<file path="src/rtl/coax_pkg.sv">
// coax_pkg: word width and state encoding shared by the coax host bus controller files.
package coax_pkg;

  localparam int WORD_WIDTH = 10;

  typedef enum logic [1:0] {
    ST_IDLE       = 2'd0,
    ST_RD_DRIVE   = 2'd1,
    ST_WR_LOAD    = 2'd2,
    ST_WR_RELEASE = 2'd3
  } bus_state_t;

endpackage

</file>
<file path="src/rtl/coax_word_fifo.sv">
// coax_word_fifo: synchronous word FIFO with a combinational head and wrap-bit pointers.
module coax_word_fifo
  import coax_pkg::*;
#(
  parameter int DEPTH = 4
) (
  input  logic                  clk,
  input  logic                  reset_n,
  input  logic                  push,
  input  logic [WORD_WIDTH-1:0] push_data,
  input  logic                  pop,
  output logic                  full,
  output logic                  empty,
  output logic [WORD_WIDTH-1:0] head
);

  localparam int AW = $clog2(DEPTH);

  logic [WORD_WIDTH-1:0] mem [DEPTH];
  logic [AW:0]           wr_ptr_reg;
  logic [AW:0]           rd_ptr_reg;
  logic                  do_push;
  logic                  do_pop;

  assign empty = (wr_ptr_reg == rd_ptr_reg);
  assign full  = (wr_ptr_reg[AW] != rd_ptr_reg[AW]) &&
                 (wr_ptr_reg[AW-1:0] == rd_ptr_reg[AW-1:0]);
  assign head  = mem[rd_ptr_reg[AW-1:0]];

  // A push into a full FIFO is accepted only when the head leaves in the same cycle.
  assign do_pop  = pop && !empty;
  assign do_push = push && (!full || do_pop);

  always_ff @(posedge clk or negedge reset_n) begin
    if (!reset_n) begin
      wr_ptr_reg <= '0;
      rd_ptr_reg <= '0;
    end else begin
      if (do_push) wr_ptr_reg <= wr_ptr_reg + 1'b1;
      if (do_pop)  rd_ptr_reg <= rd_ptr_reg + 1'b1;
    end
  end

  always_ff @(posedge clk) begin
    if (do_push) mem[wr_ptr_reg[AW-1:0]] <= push_data;
  end

endmodule

</file>
<file path="src/rtl/coax_bus_ctrl.sv">
// coax_bus_ctrl: half-duplex host bus sequencer between an MCU and the coax RX/TX datapaths.
// Optional strobe watchdog enabled by defining COAX_BUS_TIMEOUT_EN.
module coax_bus_ctrl
  import coax_pkg::*;
#(
  parameter int SYNC_STAGES = 2,
  parameter int FIFO_DEPTH  = 4
`ifdef COAX_BUS_TIMEOUT_EN
  , parameter int TIMEOUT_CYCLES = 64
`endif
) (
  input  logic                  clk,
  input  logic                  reset_n,
  input  logic [WORD_WIDTH-1:0] rx_data,
  input  logic                  rx_data_available,
  output logic                  rx_data_read,
  input  logic                  rx_active,
  output logic [WORD_WIDTH-1:0] tx_data,
  output logic                  tx_load,
  input  logic                  tx_ready,
  input  logic                  bus_rd,
  input  logic                  bus_wr,
  input  logic [WORD_WIDTH-1:0] bus_data_in,
  output logic [WORD_WIDTH-1:0] bus_data_out,
  output logic                  bus_data_oe,
  output logic                  bus_rx_ready,
  output logic                  bus_tx_busy,
  output logic                  bus_error
);

  logic [SYNC_STAGES-1:0] rd_sync_reg, wr_sync_reg;
  logic                   rd_prev_reg, wr_prev_reg;
  logic                   rd_synced, wr_synced, rd_rise, rd_fall, wr_rise;

  logic                   run_reg, read_prev_reg;
  logic                   fifo_full, fifo_empty, fifo_pop;
  logic [WORD_WIDTH-1:0]  fifo_head;

  bus_state_t             state_reg, state_next;
  logic [WORD_WIDTH-1:0]  data_out_reg, data_out_next;
  logic [WORD_WIDTH-1:0]  tx_data_reg, tx_data_next;
  logic                   oe_reg, oe_next;
  logic                   had_data_reg, had_data_next;
  logic                   busy_reg, busy_next;
  logic                   error_reg, error_next;
  logic                   tx_load_reg, tx_load_next;
  logic                   timed_out;

  always_ff @(posedge clk or negedge reset_n) begin
    if (!reset_n) begin
      rd_sync_reg <= '0;
      wr_sync_reg <= '0;
      rd_prev_reg <= 1'b0;
      wr_prev_reg <= 1'b0;
    end else begin
      rd_sync_reg <= {rd_sync_reg[SYNC_STAGES-2:0], bus_rd};
      wr_sync_reg <= {wr_sync_reg[SYNC_STAGES-2:0], bus_wr};
      rd_prev_reg <= rd_synced;
      wr_prev_reg <= wr_synced;
    end
  end

  assign rd_synced = rd_sync_reg[SYNC_STAGES-1];
  assign wr_synced = wr_sync_reg[SYNC_STAGES-1];
  assign rd_rise   = rd_synced && !rd_prev_reg;
  assign rd_fall   = !rd_synced && rd_prev_reg;
  assign wr_rise   = wr_synced && !wr_prev_reg;

  // RX drain: at most one accept every other cycle so coax_rx can present its next word.
  assign rx_data_read = run_reg && rx_data_available && !fifo_full && !read_prev_reg;

  always_ff @(posedge clk or negedge reset_n) begin
    if (!reset_n) begin
      run_reg       <= 1'b0;
      read_prev_reg <= 1'b0;
    end else begin
      run_reg       <= 1'b1;
      read_prev_reg <= rx_data_read;
    end
  end

  coax_word_fifo #(
    .DEPTH(FIFO_DEPTH)
  ) u_fifo (
    .clk      (clk),
    .reset_n  (reset_n),
    .push     (rx_data_read),
    .push_data(rx_data),
    .pop      (fifo_pop),
    .full     (fifo_full),
    .empty    (fifo_empty),
    .head     (fifo_head)
  );

`ifdef COAX_BUS_TIMEOUT_EN
  localparam int TW = $clog2(TIMEOUT_CYCLES) + 1;
  logic [TW-1:0] timer_reg;

  always_ff @(posedge clk or negedge reset_n) begin
    if (!reset_n) begin
      timer_reg <= '0;
    end else if (state_reg == ST_RD_DRIVE || state_reg == ST_WR_RELEASE) begin
      if (!timed_out) timer_reg <= timer_reg + 1'b1;
    end else begin
      timer_reg <= '0;
    end
  end

  assign timed_out = (timer_reg == TW'(TIMEOUT_CYCLES - 1));
`else
  assign timed_out = 1'b0;
`endif

  always_ff @(posedge clk or negedge reset_n) begin
    if (!reset_n) begin
      state_reg    <= ST_IDLE;
      data_out_reg <= '0;
      tx_data_reg  <= '0;
      oe_reg       <= 1'b0;
      had_data_reg <= 1'b0;
      busy_reg     <= 1'b0;
      error_reg    <= 1'b0;
      tx_load_reg  <= 1'b0;
    end else begin
      state_reg    <= state_next;
      data_out_reg <= data_out_next;
      tx_data_reg  <= tx_data_next;
      oe_reg       <= oe_next;
      had_data_reg <= had_data_next;
      busy_reg     <= busy_next;
      error_reg    <= error_next;
      tx_load_reg  <= tx_load_next;
    end
  end

  always_comb begin
    state_next    = state_reg;
    data_out_next = data_out_reg;
    tx_data_next  = tx_data_reg;
    oe_next       = oe_reg;
    had_data_next = had_data_reg;
    busy_next     = busy_reg;
    error_next    = error_reg;
    tx_load_next  = 1'b0;
    fifo_pop      = 1'b0;
    case (state_reg)
      ST_IDLE: begin
        if (rd_rise && wr_rise) begin
          error_next = 1'b1;
        end else if (rd_rise) begin
          // An empty read still completes a bus cycle, driving zero and flagging the error.
          state_next    = ST_RD_DRIVE;
          oe_next       = 1'b1;
          data_out_next = fifo_empty ? '0 : fifo_head;
          had_data_next = !fifo_empty;
          if (fifo_empty) error_next = 1'b1;
        end else if (wr_rise) begin
          state_next   = ST_WR_LOAD;
          tx_data_next = bus_data_in;
          busy_next    = 1'b1;
        end
      end
      ST_RD_DRIVE: begin
        if (rd_fall) begin
          fifo_pop   = had_data_reg;
          oe_next    = 1'b0;
          state_next = ST_IDLE;
        end else if (timed_out) begin
          oe_next    = 1'b0;
          error_next = 1'b1;
          state_next = ST_IDLE;
        end
      end
      ST_WR_LOAD: begin
        if (tx_ready && !rx_active) begin
          tx_load_next = 1'b1;
          busy_next    = 1'b0;
          state_next   = ST_WR_RELEASE;
        end
      end
      ST_WR_RELEASE: begin
        if (!wr_synced) begin
          state_next = ST_IDLE;
        end else if (timed_out) begin
          error_next = 1'b1;
          state_next = ST_IDLE;
        end
      end
      default: state_next = ST_IDLE;
    endcase
  end

  assign bus_data_out = data_out_reg;
  assign bus_data_oe  = oe_reg;
  assign bus_rx_ready = !fifo_empty;
  assign bus_tx_busy  = busy_reg;
  assign bus_error    = error_reg;
  assign tx_data      = tx_data_reg;
  assign tx_load      = tx_load_reg;

endmodule

</file>
<file path="config.mk">
export PLATFORM = asap7
export DESIGN_NAME = coax_bus_ctrl
export DESIGN_NICKNAME = d
export VERILOG_FILES = /design/src/rtl/coax_pkg.sv /design/src/rtl/coax_word_fifo.sv /design/src/rtl/coax_bus_ctrl.sv
export SDC_FILE = /design/constraint.sdc
export NUM_CORES = 1
export LEC_CHECK = 0
export BUFFER_PORTS_ARGS = -buffer_cell BUFx2_ASAP7_75t_R
export CAP_MARGIN = 20
export CORE_MARGIN = 2
export CORE_UTILIZATION = 45
export CORNER = TC
export CTS_CLUSTER_DIAMETER = 50
export DETAILED_ROUTE_END_ITERATION = 6
export GPL_ROUTABILITY_DRIVEN = 0
export GPL_TIMING_DRIVEN = 0
export PLACE_DENSITY = 0.66
export SYNTH_ARGS = -nofsm -noshare
export SYNTH_HDL_FRONTEND = slang
export SYNTH_SLANG_ARGS = --single-unit
</file>
<file path="constraint.sdc">
# times in ps, capacitances in fF
create_clock -name clk -period 670 [get_ports clk]
set_clock_uncertainty 10 [all_clocks]
set_input_delay 134 -clock clk [delete_from_list [all_inputs] [get_ports clk]]
set_output_delay 134 -clock clk [all_outputs]
set_load 5 [all_outputs]
</file>
### After elaboration in Yosys (flattened, before gate mapping)

Memory sizes are Yosys's and may differ from the RTL's.
Index checks and enable logic that the tools add are counted.
W data, S select, Z words.

| storage, ports and cells | value |
|---|---|
| register bits after elaboration | 41 |
| bits in writable memories | 40 |
| output and inout port bits | 26 |
| logic and storage cells | 91 |
| memories kept | 1 |

| operators by class | value |
|---|---|
| add/subtract/negate cells | 2 |
| eq/ne operators | 14 |
| muxes and demuxes | 26 |
| bitwise operators | 2 |
| reductions and logical operators | 30 |

Memory list:

| memory | depth | width | read ports | clocked after Yosys merged registers in | wr ports | RTL line | source |
|---|---|---|---|---|---|---|---|
| u_fifo.mem | 4 | 10 | 1 | 0 | 1 | coax_word_fifo.sv:19 | `logic [WORD_WIDTH-1:0] mem [DEPTH];` |

Operators by type and width:

| kind | number |
|---|---|
| $mux W1 | 16 |
| $ne A2 B2 Y1 const B | 7 |
| $mux W2 | 6 |
| $logic_and A1 B1 Y1 | 11 |
| $mux W10 | 1 |
| $reduce_and A5 Y1 | 2 |
| $pmux W2 S4 | 1 |
| $reduce_and A4 Y1 | 2 |
| $reduce_bool A2 Y1 | 4 |
| $logic_not A1 Y1 | 7 |
| $add A3 B1 Y3 const B | 2 |
| $reduce_and A3 Y1 | 2 |
| $eq A2 B2 Y1 const B | 2 |
| $pmux W1 S2 | 2 |
| $eq A3 B3 Y1 | 1 |
| $ne A3 B3 Y1 const B | 1 |
| $eq A2 B1 Y1 const B | 1 |
| $eq A2 B2 Y1 | 1 |
| $logic_not A2 Y1 | 1 |
| $not A1 Y1 | 2 |
| $logic_or A1 B1 Y1 | 1 |
| $ne A1 B1 Y1 | 1 |

### Logic depth before layout (Yosys ltp)

| depth | value |
|---|---|
| depth in word-level cells | 9 |
| gate-level depth with buffers | 6 |

### Hierarchy

A second synthesis with hierarchy kept.

| unflattened totals | value |
|---|---|
| cell total of the unflattened synthesis | 421 |
| area, all modules | 56.366 µm² |

Modules (own cells, without submodules):

| module | times used | cells each | area an instance (µm²) | seq. area each (µm²) |
|---|---|---|---|---|
| coax_word_fifo | 1 | 272 | 34.073 | 13.938 |
| coax_bus_ctrl | 1 | 149 | 22.293 | 13.268 |

### Least setup slack after synthesis

OpenSTA, ideal clock, no wires.

| path | value |
|---|---|
| path type | flip-flop to output port |
| from | register u_fifo.rd_ptr_reg[0] |
| to | output port rx_data_read |
| arrival | 196.4 ps |
| data required time | 526.0 ps |
| setup slack | 329.6 ps |
| stages on the path, launching flop included | 4 |
| buffers on the path | 0 |
| cells stage by stage | DFFASRHQNx1 > XOR2x2 > OR3x2 > AND4x2 |

| on the way | value |
|---|---|
| word-level cells in the longest chain between the ends | 5 |

RTL lines:

| what | RTL line | source |
|---|---|---|
| start, declared | coax_word_fifo.sv:21 | `logic [AW:0] rd_ptr_reg;` |
| start signal, assigned | coax_word_fifo.sv:40 | `if (do_pop) rd_ptr_reg <= rd_ptr_reg + 1'b1;` |
| $eq A2 B2 Y1 | coax_word_fifo.sv:27 | `(wr_ptr_reg[AW-1:0] == rd_ptr_reg[AW-1:0]);` |
| $logic_and A1 B1 Y1 | coax_word_fifo.sv:26 | `assign full = (wr_ptr_reg[AW] != rd_ptr_reg[AW]) &&` |
| $logic_not A1 Y1 | coax_bus_ctrl.sv:70 | `assign rx_data_read = run_reg && rx_data_available && !fifo_full && !read_prev_reg;` |
| $logic_and A1 B1 Y1 (2 in a row) | coax_bus_ctrl.sv:70 |  |
| end, declared | coax_bus_ctrl.sv:16 | `output logic rx_data_read,` |

No other way between the ends.

### Worst setup path in the final report

Same ends and word-level chain as after synthesis.

==> results.py <==
metrics = {
    "yosys": {
        "yosysWarnings": 1,
        "async_reset_ff_share_pct": 50.6,
        "synth_comb_area_leader": "simple AND/OR/NAND/NOR gates",
        "ys_ff_latch": 81,
        "synth_top_area_cell": "DFFASRHQNx1",
        "synth-compound-area-share_pct": 18.0,
        "yosys.cell_count.top_type": "INVx1",
        "synth.area.top_cells": "DFFASRHQNx1, DFFHQNx1, INVx1",
        "ys_seq_area_share_pct": 49.9,
        "synth_fa_ha_area_share_pct": 0,
        "synthSimpleGateAreaFrac_pct": 18.7,
        "syn_area_per_cell_um2": 0.136,
        "synthTopCellsByCount": "INVx1, DFFASRHQNx1, DFFHQNx1",
        "syn_inst": 401,
        "synthFlopType": "DFFASRHQNx1",
        "synth_top_area_share_pct": 28.5,
        "post_synth_instance_area_um2": 54.5,
        "ys_types": 32,
        "yosys.area_share.xor_xnor_pct": 3.37,
    },
    "worst_setup_path": {
        "path_class": "register to output pin",
        "rrSetupSlack_ps": 397,
        "end_kind": "output pin",
        "r2r_start": "u_fifo.rd_ptr_reg[0]",
        "reg2regPathDepth": 4,
        "cp_max_fo": 6,
        "start_kind": "register",
        "critPathRequiredTime_ps": 526,
        "cp.arrival_ps": 298,
        "r2r-end": "u_fifo.mem[2][6]",
    },
    "global_route": {
        "grt_usage_pct": 5.74,
        "overflow": 0,
        "grt_max_degree": 42,
        "grt_pass1_wl_um": 1710,
        "grt_pass1_vias": 3481,
    },
    "cts": {
        "cts_max_level": 3,
        "clk_pin_slew_ps": 22,
        "cts_hold_buf": 0,
        "cts.repair.resized": 0,
        "numCtsBuffers": 9,
        "insertion_delay_ps": 63,
        "tritoncts": "done",
        "cts_max_path_buffers": 2,
        "post-cts-setup-buffers": 0,
        "cts.sinks": 81,
        "root_buffer": "BUFx4",
    },
    "min_path": {
        "min_to": "wr_sync_reg[1]",
        "hold_start": "wr_sync_reg[0]",
        "min_path_type": "register to register",
        "hold_depth": 1,
    },
    "sta": {
        "fin_crit_sh_pct": 66.0,
        "setup_viol": 0,
        "period_needed_ps": 442,
        "rsz0062_at_grt": "no",
        "clock.fmax_mhz": 2260,
        "drv_slew": 0,
        "setup_ws_ps": 228,
        "setup_tns_ps": 0,
        "worst_pin_slew_ps": 179,
        "final-hold-violation-count": 0,
        "max_slew_margin_pct": 44.0,
    },
    "detailed_routing": {
        "wl_m4_um": 100,
        "m3_length_um": 458,
        "num_vias": 3661,
        "first_pass_iters": 3,
        "avgRoutedWirePerCell_um": 1.76,
        "totalWireLength_um": 1040,
        "drc": 0,
        "final_antenna_net_count": 0,
        "drt_iter0_drc": 76,
        "wirelength_m2_um": 446,
        "vias_per_cell": 6.21,
    },
    "cells_and_area": {
        "final_cells": 590,
        "antennaDiodeCount": 0,
        "area_growth_pct": 18.0,
        "largest_reg_flops": 40,
        "drive_gt1_share_pct": 30.8,
        "nets": 532,
        "fin_area_um2": 64.3,
        "fillers": 670,
    },
    "die": {
        "ios": 53,
        "dieWidth_um": 15.0,
        "num_rows": 40,
        "core_um2": 118,
        "die_h_um": 15.0,
        "die-area_um2": 225,
        "initial_core_util_pct": 46.3,
    },
    "outcome": {
        "status": "completed",
    },
    "pwr": {
        "ir_worst_vdd_mv": 4.04,
        "p_per_area_mw_per_mm2": 11400,
        "p_leak_nw": 46.4,
        "total_power_w": 0.000730,
    },
    "placement": {
        "dpl_worst_slack_ps": 298,
        "placed_cell_area_um2": 62.4,
        "dp.cells": 574,
        "dpl.hpwl_um": 788,
        "portBuffers": 52,
    },
    "flow_run": {
        "cap_violations": 0,
    },
}
-- cells in the final DEF, fill, tap and decap left out, types with 25 or more instances in the layout --
| cell type | netlist | routed |
|---|---|---|
| DFFHQNx1 | 40 | 40 |
| TIEHIx1 | 1 | 42 |
| NAND2x1 | 27 | 27 |
| DFFASRHQNx1 | 41 | 41 |
| AO21x1 | 25 | 25 |
| BUFx2 | 13 | 67 |
| OA21x2 | 32 | 32 |
| OR3x1 | 34 | 34 |
| INVx1 | 79 | 79 |
-- cell families (layout without fill, tap and decap cells) --
family / after synthesis / in the layout
buffers and inverters: 102 / 170
other: 1 / 42
AO/OA/AOI/OAI: 92 / 92
AND/OR/NAND/NOR: 114 / 114
XOR/XNOR: 11 / 11
flip-flops: 81 / 81
-- worst max-delay path by stage --
| stage | slack, ps | depth (start not counted) | from | end |
|---|---|---|---|---|
| after floorplan | 330 | 3 | u_fifo.rd_ptr_reg[0] | rx_data_read |
| after global placement | 298 | 4 | u_fifo.rd_ptr_reg[0] | rx_data_read |
| after detailed placement | 298 | 4 | u_fifo.rd_ptr_reg[0] | rx_data_read |
| after CTS | 226 | 4 | u_fifo.rd_ptr_reg[0] | rx_data_read |
| after global routing | 220 | 4 | u_fifo.rd_ptr_reg[0] | rx_data_read |
| final | 228 | 4 | u_fifo.rd_ptr_reg[0] | rx_data_read |
-- layer usage --
metal | up-vias | track usage [%] | share of wire (%)
M1 | 1469 | - | -
M4 | 30 | 1.86 | 9.6
M6 | 0 | 0 | 0
M2 | 1979 | 13.7 | 43
M3 | 181 | 10.6 | 44
M5 | 2 | 2.03 | 3.1
M7 | - | 0 | 0
-- through the flow --
step / hold slack, ps / utilization, %
after CTS: 37.2 / 54.6
after global placement: 37.0 / 53.0
after detailed placement: 37.8 / 53.0
after global routing: 37.6 / 54.6
final: 36.6 / 54.6
after floorplan: 36.6 / -
-- area by class of cell --
class | instances | area [um2] | area share [%]
flip-flops and latches | 81 | 27.2 | 42.3
multi-input cells | 217 | 21.9 | 34.0
well taps | 80 | 2.33 | 3.63
inverters | 80 | 3.51 | 5.46
repair buffers | 52 | 3.79 | 5.89
tie cells | 42 | 1.84 | 2.86
clock buffers | 16 | 1.91 | 2.97
plain buffers | 22 | 1.88 | 2.92
-- power by group --
group          leakage, nW  internal (W)  switching [W]  total (W)
Combinational         27.5      0.000160       0.000191   0.000351
Clock                 2.40     0.0000511      0.0000460  0.0000971
Sequential            16.4      0.000246      0.0000368   0.000283
Total                 46.4      0.000457       0.000274   0.000730
-- critical path, stage by stage, from the launching register on --
cell         delay, ps
DFFASRHQNx1         87
XOR2x2              46
OR3x2               25
AND4x2              44
BUFx2               31
Note: power is estimated with default switching activity, not from simulation.
